[config.mk]
export PLATFORM = asap7
export DESIGN_NAME = seq_alu_flat
export DESIGN_NICKNAME = d
export VERILOG_FILES = /design/src/rtl/seq_alu_if.sv /design/src/rtl/seq_alu.sv /design/src/flat_wrapper.sv
export SDC_FILE = /design/constraint.sdc
export NUM_CORES = 1
export LEC_CHECK = 0
export ABC_AREA = 0
export BUFFER_PORTS_ARGS = -buffer_cell BUFx4_ASAP7_75t_R
export CAP_MARGIN = 30
export CORE_MARGIN = 1
export CORE_UTILIZATION = 40
export CORNER = TC
export CTS_CLUSTER_SIZE = 25
export DETAILED_ROUTE_END_ITERATION = 12
export PLACE_DENSITY = 0.59
export SKIP_CTS_REPAIR_TIMING = 1
export SYNTH_ARGS = -nofsm -noshare
export SYNTH_HDL_FRONTEND = slang
export SYNTH_SLANG_ARGS = --single-unit
[constraint.sdc]
# times in ps, capacitances in fF
create_clock -name ClockInput -period 2040 [get_ports ClockInput]
set_clock_uncertainty 10 [all_clocks]
set_input_delay 306 -clock ClockInput [delete_from_list [all_inputs] [get_ports ClockInput]]
set_output_delay 306 -clock ClockInput [all_outputs]
set_load 5 [all_outputs]
[src/rtl/seq_alu_if.sv]
// Operand/result bus for seq_alu: control and operands in, handshake and results out.
interface seq_alu_if #(
  parameter int unsigned WIDTH = 16
);
  logic             Enable;
  logic             Start;
  logic [3:0]       OpCode;
  logic [1:0]       OperandSelect;
  logic             UpdateFlag;
  logic             UpdateResult;
  logic [WIDTH-1:0] Bus_A;
  logic [WIDTH-1:0] Bus_B;
  logic             Busy;
  logic             Done;
  logic [WIDTH-1:0] Read_T1;
  logic [WIDTH-1:0] Read_T2;
  logic [3:0]       Read_Flag;

  modport master (
    output Enable, Start, OpCode, OperandSelect, UpdateFlag, UpdateResult, Bus_A, Bus_B,
    input  Busy, Done, Read_T1, Read_T2, Read_Flag
  );

  modport slave (
    input  Enable, Start, OpCode, OperandSelect, UpdateFlag, UpdateResult, Bus_A, Bus_B,
    output Busy, Done, Read_T1, Read_T2, Read_Flag
  );
endinterface

[src/rtl/seq_alu.sv]
// Sequential ALU: single-cycle add/sub/logic/shift ops plus an iterative shift-add
// unsigned multiply producing a 2*WIDTH product over WIDTH enabled cycles.
module seq_alu #(
  parameter int unsigned WIDTH = 16,
  parameter int unsigned SHW   = $clog2(WIDTH)
) (
  input logic     ClockInput,
  input logic     ResetInput,
  seq_alu_if.slave aluBus
);

  typedef enum logic [3:0] {
    OP_ADD = 4'b0000, OP_SUB = 4'b0001,
    OP_AND = 4'b0100, OP_OR  = 4'b0101, OP_XOR = 4'b0110,
    OP_SHL = 4'b1000, OP_SHR = 4'b1001, OP_SAR = 4'b1010,
    OP_MUL = 4'b1011
  } opCode_t;

  typedef enum logic {IDLE, MUL_RUN} state_t;

  state_t             state, nextState;
  logic [WIDTH-1:0]   opA, opB, aluRes, mulCand, mulAddend;
  logic [WIDTH:0]     addTmp, subTmp, shlTmp, shrTmp, sarTmp, mulSum;
  logic [SHW-1:0]     shAmt, mulCount;
  logic [2*WIDTH-1:0] mulProd, mulNext;
  logic               aluC, aluV, isMul, accept, mulLast, latUpdFlag, latUpdRes, doneReg;
  logic [3:0]         aluFlags, mulFlags, flagReg;
  logic [WIDTH-1:0]   t1Reg, t2Reg;

  assign opA    = aluBus.Bus_A;
  assign shAmt  = opB[SHW-1:0];
  assign isMul  = (aluBus.OpCode == OP_MUL);
  assign accept = aluBus.Enable && (state == IDLE) && aluBus.Start;

  always_comb begin
    case (aluBus.OperandSelect)
      2'd0:    opB = aluBus.Bus_B;
      2'd1:    opB = WIDTH'(1);
      2'd2:    opB = '1;
      default: opB = '0;
    endcase
  end

  // Widened temporaries carry the shifted-out bit / carry in their extra position.
  always_comb begin
    addTmp = {1'b0, opA} + {1'b0, opB};
    subTmp = {1'b0, opA} - {1'b0, opB};
    shlTmp = {1'b0, opA} << shAmt;
    shrTmp = {opA, 1'b0} >> shAmt;
    sarTmp = $signed({opA, 1'b0}) >>> shAmt;
    aluRes = addTmp[WIDTH-1:0];
    aluC   = addTmp[WIDTH];
    aluV   = (opA[WIDTH-1] == opB[WIDTH-1]) && (addTmp[WIDTH-1] != opA[WIDTH-1]);
    case (aluBus.OpCode)
      OP_SUB: begin
        aluRes = subTmp[WIDTH-1:0];
        aluC   = subTmp[WIDTH];
        aluV   = (opA[WIDTH-1] != opB[WIDTH-1]) && (subTmp[WIDTH-1] != opA[WIDTH-1]);
      end
      OP_AND: begin aluRes = opA & opB; aluC = 1'b0; aluV = 1'b0; end
      OP_OR:  begin aluRes = opA | opB; aluC = 1'b0; aluV = 1'b0; end
      OP_XOR: begin aluRes = opA ^ opB; aluC = 1'b0; aluV = 1'b0; end
      OP_SHL: begin aluRes = shlTmp[WIDTH-1:0]; aluC = shlTmp[WIDTH]; aluV = 1'b0; end
      OP_SHR: begin aluRes = shrTmp[WIDTH:1];   aluC = shrTmp[0];     aluV = 1'b0; end
      OP_SAR: begin aluRes = sarTmp[WIDTH:1];   aluC = sarTmp[0];     aluV = 1'b0; end
      default: ;
    endcase
    aluFlags = {aluV, aluC, aluRes[WIDTH-1], (aluRes == '0)};
  end

  // One shift-add step: low half holds the remaining multiplier bits.
  always_comb begin
    mulAddend = mulProd[0] ? mulCand : '0;
    mulSum    = {1'b0, mulProd[2*WIDTH-1:WIDTH]} + {1'b0, mulAddend};
    mulNext   = {mulSum, mulProd[WIDTH-1:1]};
    mulFlags  = {2'b00, mulNext[2*WIDTH-1], (mulNext == '0)};
    mulLast   = (mulCount == SHW'(WIDTH - 1));
  end

  always_comb begin
    nextState = state;
    if (aluBus.Enable) begin
      case (state)
        IDLE:    if (aluBus.Start && isMul) nextState = MUL_RUN;
        MUL_RUN: if (mulLast) nextState = IDLE;
        default: nextState = IDLE;
      endcase
    end
  end

  always_ff @(posedge ClockInput) begin
    if (ResetInput) state <= IDLE;
    else            state <= nextState;
  end

  always_ff @(posedge ClockInput) begin
    if (ResetInput) begin
      doneReg    <= 1'b0;
      t1Reg      <= '0;
      t2Reg      <= '0;
      flagReg    <= '0;
      mulProd    <= '0;
      mulCand    <= '0;
      mulCount   <= '0;
      latUpdFlag <= 1'b0;
      latUpdRes  <= 1'b0;
    end else begin
      doneReg <= 1'b0;
      if (accept && isMul) begin
        mulCand    <= opA;
        mulProd    <= {{WIDTH{1'b0}}, opB};
        mulCount   <= '0;
        latUpdFlag <= aluBus.UpdateFlag;
        latUpdRes  <= aluBus.UpdateResult;
      end else if (accept) begin
        doneReg <= 1'b1;
        if (aluBus.UpdateResult) t1Reg   <= aluRes;
        if (aluBus.UpdateFlag)   flagReg <= aluFlags;
      end else if (aluBus.Enable && state == MUL_RUN) begin
        mulProd  <= mulNext;
        mulCount <= mulCount + 1'b1;
        if (mulLast) begin
          doneReg <= 1'b1;
          if (latUpdRes) begin
            t1Reg <= mulNext[WIDTH-1:0];
            t2Reg <= mulNext[2*WIDTH-1:WIDTH];
          end
          if (latUpdFlag) flagReg <= mulFlags;
        end
      end
    end
  end

  assign aluBus.Busy      = (state == MUL_RUN);
  assign aluBus.Done      = doneReg;
  assign aluBus.Read_T1   = t1Reg;
  assign aluBus.Read_T2   = t2Reg;
  assign aluBus.Read_Flag = flagReg;

endmodule

[src/flat_wrapper.sv]
// flat-port wrapper written by rule: the top's interface ports become plain ports
module seq_alu_flat 
#(
  parameter int unsigned WIDTH = 16,
  parameter int unsigned SHW   = $clog2(WIDTH)
)
  (ClockInput, ResetInput, aluBus_Enable, aluBus_Start, aluBus_OpCode, aluBus_OperandSelect, aluBus_UpdateFlag, aluBus_UpdateResult, aluBus_Bus_A, aluBus_Bus_B, aluBus_Busy, aluBus_Done, aluBus_Read_T1, aluBus_Read_T2, aluBus_Read_Flag);
  seq_alu_if #(.WIDTH(WIDTH)) aluBus_i ();
  input logic ClockInput;
  input logic ResetInput;
  input wire logic [$bits(aluBus_i.Enable)-1:0] aluBus_Enable;
  input wire logic [$bits(aluBus_i.Start)-1:0] aluBus_Start;
  input wire logic [$bits(aluBus_i.OpCode)-1:0] aluBus_OpCode;
  input wire logic [$bits(aluBus_i.OperandSelect)-1:0] aluBus_OperandSelect;
  input wire logic [$bits(aluBus_i.UpdateFlag)-1:0] aluBus_UpdateFlag;
  input wire logic [$bits(aluBus_i.UpdateResult)-1:0] aluBus_UpdateResult;
  input wire logic [$bits(aluBus_i.Bus_A)-1:0] aluBus_Bus_A;
  input wire logic [$bits(aluBus_i.Bus_B)-1:0] aluBus_Bus_B;
  output wire logic [$bits(aluBus_i.Busy)-1:0] aluBus_Busy;
  output wire logic [$bits(aluBus_i.Done)-1:0] aluBus_Done;
  output wire logic [$bits(aluBus_i.Read_T1)-1:0] aluBus_Read_T1;
  output wire logic [$bits(aluBus_i.Read_T2)-1:0] aluBus_Read_T2;
  output wire logic [$bits(aluBus_i.Read_Flag)-1:0] aluBus_Read_Flag;
  assign aluBus_i.Enable = aluBus_Enable;
  assign aluBus_i.Start = aluBus_Start;
  assign aluBus_i.OpCode = aluBus_OpCode;
  assign aluBus_i.OperandSelect = aluBus_OperandSelect;
  assign aluBus_i.UpdateFlag = aluBus_UpdateFlag;
  assign aluBus_i.UpdateResult = aluBus_UpdateResult;
  assign aluBus_i.Bus_A = aluBus_Bus_A;
  assign aluBus_i.Bus_B = aluBus_Bus_B;
  assign aluBus_Busy = aluBus_i.Busy;
  assign aluBus_Done = aluBus_i.Done;
  assign aluBus_Read_T1 = aluBus_i.Read_T1;
  assign aluBus_Read_T2 = aluBus_i.Read_T2;
  assign aluBus_Read_Flag = aluBus_i.Read_Flag;
  seq_alu #(.WIDTH(WIDTH), .SHW(SHW)) u_core (.ClockInput(ClockInput), .ResetInput(ResetInput), .aluBus(aluBus_i));
endmodule
==> results of run 1 <==
-- metrics by stage --
step / hold slack, ps / instances / util [%] / power, W / setup WS, ps
2_1_floorplan: 46.38 / 1337 / - / 0.0001087 / 1126
3_3_place_gp: 48.64 / 1449 / 41.59 / 0.0001176 / 977.0
3_5_place_dp: 48.62 / 1449 / 41.59 / 0.0001177 / 969.8
4_1_cts: 48.72 / 1465 / 42.24 / 0.0001493 / 1047
5_1_grt: 49.19 / 1465 / 42.24 / 0.0001534 / 1014
6_report: 47.50 / 1465 / 42.24 / 0.0001497 / 1032
-- cell usage in the layout (no fill, tap or decap), drive strengths merged, types with 4 or more instances in the layout --
cell type  instances
AO221             34
AND3              66
AO31               4
AO21             163
FA                 6
BUF               97
XNOR2             52
AOI22              4
OR3               53
AO22              13
OA22              16
AND4              15
NAND2             87
OR4               20
AOI211             4
OA211            102
AO211              5
NOR2              63
INV              105
XOR2               9
AND2              67
DFFHQN            92
OR5               12
OAI21             34
AND5               4
OR2               52
AOI21             11
AO32              16
OA21              73
AOI221             4
MAJ               21
-- per-layer routing --
layer | part of all wire (%) | GRT usage (%) | vias up
M1 | - | - | 4786
M2 | 40 | 27.81 | 7094
M3 | 46 | 20.89 | 994
M4 | 12 | 2.345 | 91
M5 | 2.3 | 2.051 | 0
M6 | 0 | 0 | 0
M7 | 0 | 0 | -
-- critical path, stage by stage --
cell	delay [ps]
BUFx4	37
INVx2	95
AND2x2	81
INVx1	31
BUFx3	50
FAx1	54
INVx1	16
AO221x1	34
AO221x1	42
XNOR2x2	31
AO222x2	38
OR4x1	42
OR3x1	31
OR5x1	49
OR5x1	50
OAI21x1	15
AO31x2	26
-- final cells by class --
class / count / area (µm²)
well taps: 142 / 4.141
clock inverters: 6 / 1.283
multi-input cells: 1026 / 109.9
flip-flops and latches: 92 / 26.83
clock buffers: 10 / 1.123
repair buffers: 87 / 8.792
inverters: 102 / 4.491
fillers: 2023 / 214.1
-- logic make-up (layout without fill, tap and decap cells) --
group	count (synthesis)	after routing
compound gates	494	494
xor+xnor	61	61
fa+ha+maj	27	27
buf+inv	219	205
flops	92	92
simple gates	444	444
-- where the power goes --
| part | total [W] | leakage, nW | switching (W) | internal [W] |
|---|---|---|---|---|
| sequential | 0.0000549 | 20.2 | 0.000000718 | 0.0000542 |
| clock | 0.0000338 | 2.18 | 0.0000217 | 0.0000121 |
| combinational | 0.0000610 | 123 | 0.0000324 | 0.0000285 |
-- sequential cells by signal, indices dropped and copies added (netlist names), 4 cells and up --
register	count
u_core.mulProd	32
u_core.aluBus.Read_T1	16
u_core.aluBus.Read_T2	16
u_core.mulCand	16
u_core.aluBus.Read_Flag	4
u_core.mulCount	4
-- worst min-delay path by stage --
| stage | start | endpoint | slack [ps] | cells after the start |
|---|---|---|---|---|
| after global routing | u_core.aluBus.Read_T1[2] | u_core.aluBus.Read_T1[2] | 49 | 1 |
| after floorplan | u_core.aluBus.Read_T1[2] | u_core.aluBus.Read_T1[2] | 46 | 1 |
| after detailed placement | u_core.aluBus.Read_T1[2] | u_core.aluBus.Read_T1[2] | 49 | 1 |
| after global placement | u_core.aluBus.Read_T1[2] | u_core.aluBus.Read_T1[2] | 49 | 1 |
| final | u_core.aluBus.Read_T1[2] | u_core.aluBus.Read_T1[2] | 47 | 1 |
| after CTS | u_core.aluBus.Read_T1[2] | u_core.aluBus.Read_T1[2] | 49 | 1 |
==> results.md, run 1 <==
* Power Density at 956.5 mW/mm²
* Crit path required time at 2085 ps
* Fin. max-slew vios at 0
* Placed Area at 154.1 µm²
* CP endpoint kind: flip-flop
* Maximum clock path buffer count at 2
* Xor/xnor share of the synthesized area at 6.516%
* Num CTS Buffers at 9
* Leak pwr at 145.5 nW
* Worst reg2reg path startpoint: u_core.mulProd[0]
* Main flop type after synthesis: DFFHQNx1
* Die area at 456.8 µm²
* Top cell type by total area after synthesis: DFFHQNx1
* Htree depth at 3
* First-pass GRT wire length at 6308 µm
* Max Fclk at 992.3 MHz
* Setup TNS at 0 ps
* Final period util at 49.40%
* Crit Path Class: in2reg
* Post-route cell area at 156.5 µm²
* Largest cells by area after synthesis: DFFHQNx1 18%, AO21x1 9.4%, OA211x2 7.9%
* Reg clk slew, reported paths at 32 ps
* Vias in the first global route at 11050
* R2R Setup Slk at 1337 ps
* CTS tree: done
* Chip width at 21.37 µm
* Pin count of the biggest net entering global routing at 62
* Core ar. at 370.6 µm²
* Peak supply drop at 0.0003725 V
* Least-Margin Pin Slew at 199.6 ps
* Final Hold Fails at 0
* Root Buffer: BUFx4
* Buffers on Ports at 81
* Gpl congestion at 0.6401
* Vias post-DR at 12970
* Worst r2r path cells at 17
* Total Nets Final at 1368
* Avg WL per Cell at 2.935 µm
* Site Rows at 71
* CP arrival at 1053 ps
* Seq/Total Area, Yosys at 17.87%
* GRT Residual Overflow at 0
* Register bit total from synthesis at 92
* Unrepaired setup endpoints after global routing: no
* Drt pass-1 iters at 4
* Antenna viol nets, final at 0
* Initial Util at 40.51%
* Vias per cell at 8.850
* Crit path launch: aluBus_OperandSelect[0]
* Worst rel slew slack at 37.63%
* Number of standard cells after synthesis at 1337
* Crit start category: input port
* M2 WL at 1716 µm
* Post-synthesis adder-cell area fraction at 2.651%
* Synth cell count leaders: 162 x AO21x1, 105 x BUFx2, 102 x OA211x2
* DR iter-0 viols at 441
* Top-count cell post-synth: AO21x1
* Worst-Skew Late Latency at 69 ps
* ANT cells at 0
* Clk sink count at 92
* Synth async-reset ratio at 0%
* Simple-gate area share of the yosys netlist at 26.87%
* Routed wl M3 at 1972 µm
* Routed M4 length at 510 µm
* Worst Path Max Fanout at 50
* Post-Syn Area at 150.1 µm²
* Die height at 21.37 µm
* Layout area overhead at 4.253%
* Post-synthesis compound-gate area fraction at 37.14%
* Hpwl dp at 3261 µm
* Gr usage total at 10.93%
* Drc violations at 0
* Syn avg cell area at 0.1123 µm²
* Max-Cap Viols at 0
* Min-Delay Path Class: reg2reg
* Share of the synthesized area in the top cell type at 17.87%
* CP Capture Point: u_core.aluBus.Read_Flag[0]
* Outcome: complete, no violations
* Min Tclk post-route at 1008 ps
* Syn Nets at 1387
* R2R Path End: u_core.aluBus.Read_Flag[0]
* Largest family of logic cells by synthesized area: compound AO/OA/AOI/OAI gates
* IO Pins at 82
* Final WL at 4300 µm
* Final count of negative-setup-slack endpoints at 0
* Yosys warning count at 1
* Share of layout cells above drive strength 1 at 39.15%
* Post-synthesis cell type count at 47
(Power assumes the default switching activity.)
==> run 2: changes to the inputs <==
--- a/config.mk
+++ b/config.mk
@@ -5,7 +5,7 @@
 export SDC_FILE = /design/constraint.sdc
 export NUM_CORES = 1
 export LEC_CHECK = 0
-export ABC_AREA = 0
+export ABC_AREA = 1
 export BUFFER_PORTS_ARGS = -buffer_cell BUFx4_ASAP7_75t_R
 export CAP_MARGIN = 30
 export CORE_MARGIN = 1
==> constraint.sdc (replaced) <==
# times in ps, capacitances in fF
create_clock -name ClockInput -period 987 [get_ports ClockInput]
set_clock_uncertainty 10 [all_clocks]
set_input_delay 148.05 -clock ClockInput [delete_from_list [all_inputs] [get_ports ClockInput]]
set_output_delay 148.05 -clock ClockInput [all_outputs]
set_load 5 [all_outputs]
==> run 2 against run 1 <==
Effect of this change: first-iteration DRC count shrank 58%; routed wire length grew 0.74%; combinational power up 130%; global-route usage shrank 0.058 points; clock power is 96% higher; register-to-register slack worse by 980 ps; via count is 3.4% lower; synthesized cell count grew 7.6%; non-clock buffer count is 2 higher; die area is 3.7% higher; synthesized area grew 4.1%; sequential share of layout area down 0.94 points; highest routed layer unchanged.
==> results.md, run 2 <==
* Post-synthesis cell type count at 42 (-11%)
* Fin. max-slew vios at 0 (unchanged)
* Largest cells by area after synthesis: DFFHQNx1 17%, OAI21x1 12%, AOI21x1 11%
* Most frequent cells in the layout: 197 x INVx1, 163 x OAI21x1, 154 x AOI21x1, 145 x NAND2x1, 142 x NOR2x1
* Antenna viol nets, final at 0 (unchanged)
* Buffers on Ports at 81 (unchanged)
* Most frequent cell on the critical path: NAND2x1
* R2R Setup Slk at 358 ps (-980 ps)
* Worst-Skew Late Latency at 67 ps (-2 ps)
* Worst rel slew slack at 33.00% (-4.6 points)
* Main flop type after synthesis: DFFHQNx1
* Yosys warning count at 1 (unchanged)
* Worst r2r path cells at 17 (unchanged)
* Final worst-path setup slack at 306.7 ps (-725.5 ps)
* Clk sink count at 92 (unchanged)
* Least-Margin Pin Slew at 214.4 ps (+14.80 ps)
* Routed wl M3 at 2104 µm (+6.7%)
* Layout area overhead at 5.961%
* Min-delay src: u_core.mulCand[1]
* ANT cells at 0 (unchanged)
* Crit path required time at 1037 ps (-1048 ps)
* Min-Delay Path Class: reg2reg
* Synth cell count leaders: 197 x INVx1, 163 x OAI21x1, 154 x AOI21x1
* CP endpoint kind: flip-flop
* Top Usage Layer GRT: M2
* M2 Use GR at 26.56% (-1.3 points)
* Routed M4 length at 370 µm (-27%)
* Final period util at 68.92%
* Share of layout cells above drive strength 1 at 25.56% (-14 points)
* Number of standard cells after synthesis at 1438 (+7.6%)
* Drc violations at 0 (unchanged)
* M3 usage at 22.18% (+1.3 points)
* Max-Cap Viols at 0 (unchanged)
* Family with the most delay on the worst path: simple AND/OR/NAND/NOR gates
* Pin count of the biggest net entering global routing at 35 (-44%)
* Site Rows at 72 (+1.4%)
* Total Nets Final at 1524 (+11%)
* Share of the synthesized area in the top cell type at 17.16% (-0.70 points)
* DR iter-0 viols at 185 (-58%)
* Vias in the first global route at 10900 (-1.3%)
* CP cell instances: BUFx4 > NAND2x1 > AOI21x1 > INVx1 > FAx1 > INVx1 > FAx1 > NAND2x1 > OAI21x1 > NAND2x1 > NAND2x1 > AOI21x1 > OAI21x1 > OAI21x1 > NOR2x1 > NAND3x1 > NOR2x2 > NAND2x1 > AOI21x1
* Gr usage total at 10.87% (-0.058 points)
* IO Pins at 82 (unchanged)
* Worst path slowest cell: NAND2x1
* Syn Nets at 1488 (+7.3%)
* Most flops, register: u_core.mulProd
* Num CTS Buffers at 9 (unchanged)
* Max Fclk at 1470 MHz
* Placed Area at 163.9 µm² (+6.3%)
* # fillers at 2070 (+2.3%)
* Grt M4 use at 1.552% (-0.79 points)
* Post-Syn Area at 156.3 µm² (+4.1%)
* Buffers plus inverters on the worst setup path at 3 (-2)
* CP max stage delay at 88 ps (-7 ps)
* Max FFs per register at 32 (unchanged)
* Syn avg cell area at 0.1087 µm² (-3.2%)
* Hold Path End: u_core.mulCand[1]
* Vias per cell at 7.720 (-13%)
* Avg WL per Cell at 2.669 µm (-9.1%)
* Commonest non-fill, non-tap cell in the layout: INVx1
* Htree depth at 3 (unchanged)
* Root Buffer: BUFx4
* Final Hold Fails at 0 (unchanged)
* WHS Path Cells at 1 (unchanged)
* Worst reg2reg path startpoint: u_core.mulProd[0]
* R2R Path End: u_core.aluBus.Read_Flag[0]
* Die area at 473.8 µm² (+3.7%)
* Leak pwr at 149.6 nW (+2.8%)
* Crit start category: input port
* GRT Residual Overflow at 0 (unchanged)
* Setup TNS at 0 ps (unchanged)
* Crit Path Class: in2reg
* Unrepaired setup endpoints after global routing: no
* Outcome: complete, no violations
* Vias post-DR at 12530 (-3.4%)
* Post-route cell area at 165.6 µm² (+5.8%)
* Register bit total from synthesis at 92 (unchanged)
* Final WL at 4332 µm (+0.74%)
* Initial Util at 40.80% (+0.28 points)
* Worst Path Max Fanout at 20 (-60%)
* First-pass GRT wire length at 6413 µm (+1.7%)
* Die height at 21.77 µm (+1.8%)
* Power Density at 1932 mW/mm² (+100%)
* Fin util at 43.23% (+0.99 points)
* Chip width at 21.77 µm (+1.8%)
* Seq/Total Area, Yosys at 17.16% (-0.70 points)
* Reg clk slew, reported paths at 26 ps (-6 ps)
* Synth async-reset ratio at 0% (unchanged)
* CP arrival at 730 ps (-323 ps)
* Maximum clock path buffer count at 2 (unchanged)
* Peak supply drop at 0.0009510 V (+160%)
* Drt pass-1 iters at 4 (unchanged)
* Gpl congestion at 0.6288 (-1.8%)
* M2 WL at 1749 µm (+1.9%)
* Core ar. at 383.2 µm² (+3.4%)
* Top-count cell post-synth: INVx1
* CTS tree: done
* Final count of negative-setup-slack endpoints at 0 (unchanged)
* Hpwl dp at 3535 µm (+8.4%)
* Pre-CTS setup slack at 251.6 ps (-718.2 ps)
* Min Tclk post-route at 680.3 ps
* Top cell type by total area after synthesis: DFFHQNx1
## run 2: changes by cell type after synthesis, moves of 30 or more
cell	before	now
AND3x1	66	27
OR2x2	51	5
OR3x1	53	12
NOR2x1	63	142
OAI21x1	34	163
INVx1	101	197
NAND2x1	86	145
BUFx2	105	45
OA211x2	102	16
AOI21x1	11	154
XNOR2x2	52	4
AO21x1	162	91
AO221x1	33	2
XOR2x2	9	39
## run 2: metal layers
metal	share of wire [%]	up-vias
M1	-	4815
M2	40	6922
M3	49	714
M4	8.5	78
M5	2.5	0
M6	0	0
M7	0	-
## run 2: how the worst max path moves through the flow
stage | from | endpoint | slack, ps | cells past startpoint
2_1_floorplan | aluBus_OperandSelect[0] | u_core.aluBus.Read_Flag[0] | 370 | 21
3_3_place_gp | aluBus_OperandSelect[1] | u_core.aluBus.Read_Flag[0] | 264 | 19
3_5_place_dp | aluBus_OperandSelect[1] | u_core.aluBus.Read_Flag[0] | 252 | 19
4_1_cts | aluBus_OperandSelect[1] | u_core.aluBus.Read_Flag[0] | 321 | 19
5_1_grt | aluBus_OperandSelect[1] | u_core.aluBus.Read_Flag[0] | 293 | 19
6_report | aluBus_OperandSelect[1] | u_core.aluBus.Read_Flag[0] | 307 | 19
## run 2: layout make-up
type,instances,area (µm²),share of cell area (%)
multi-input combinational,1068,114.1,68.86
sequential,92,26.83,16.20
inverter,214,9.798,5.915
timing repair buffer,89,9.025,5.449
tap,144,4.199,2.535
clock buffer,14,1.545,0.9331
clock inverter,2,0.1750,0.1056
## run 2: kinds of logic (layout without fill, tap and decap cells)
family          count (synthesis)  in the layout  synth area share, %
compound gates                558            558                39.74
fa+ha+maj                      10             10                1.119
buf+inv                       278            319                9.868
xor+xnor                       43             43                4.412
simple gates                  457            457                27.69
flops                          92             92                17.16
## run 2: report_power, final
part           total [W]  switching, W  internal [W]  leakage [nW]
sequential      0.000113   0.000000841      0.000112          20.2
combinational   0.000141     0.0000938     0.0000473           127
clock          0.0000661     0.0000379     0.0000283          2.06
total           0.000320      0.000133      0.000187           150
## run 2: stage by stage
stage	total power [W]	hold WS, ps	cells
floorplan	0.0002351	40.78	1438
global placement	0.0002572	42.90	1607
detailed placement	0.0002577	43.36	1607
CTS	0.0003202	42.86	1623
global route	0.0003297	45.04	1623
finish	0.0003200	42.72	1623
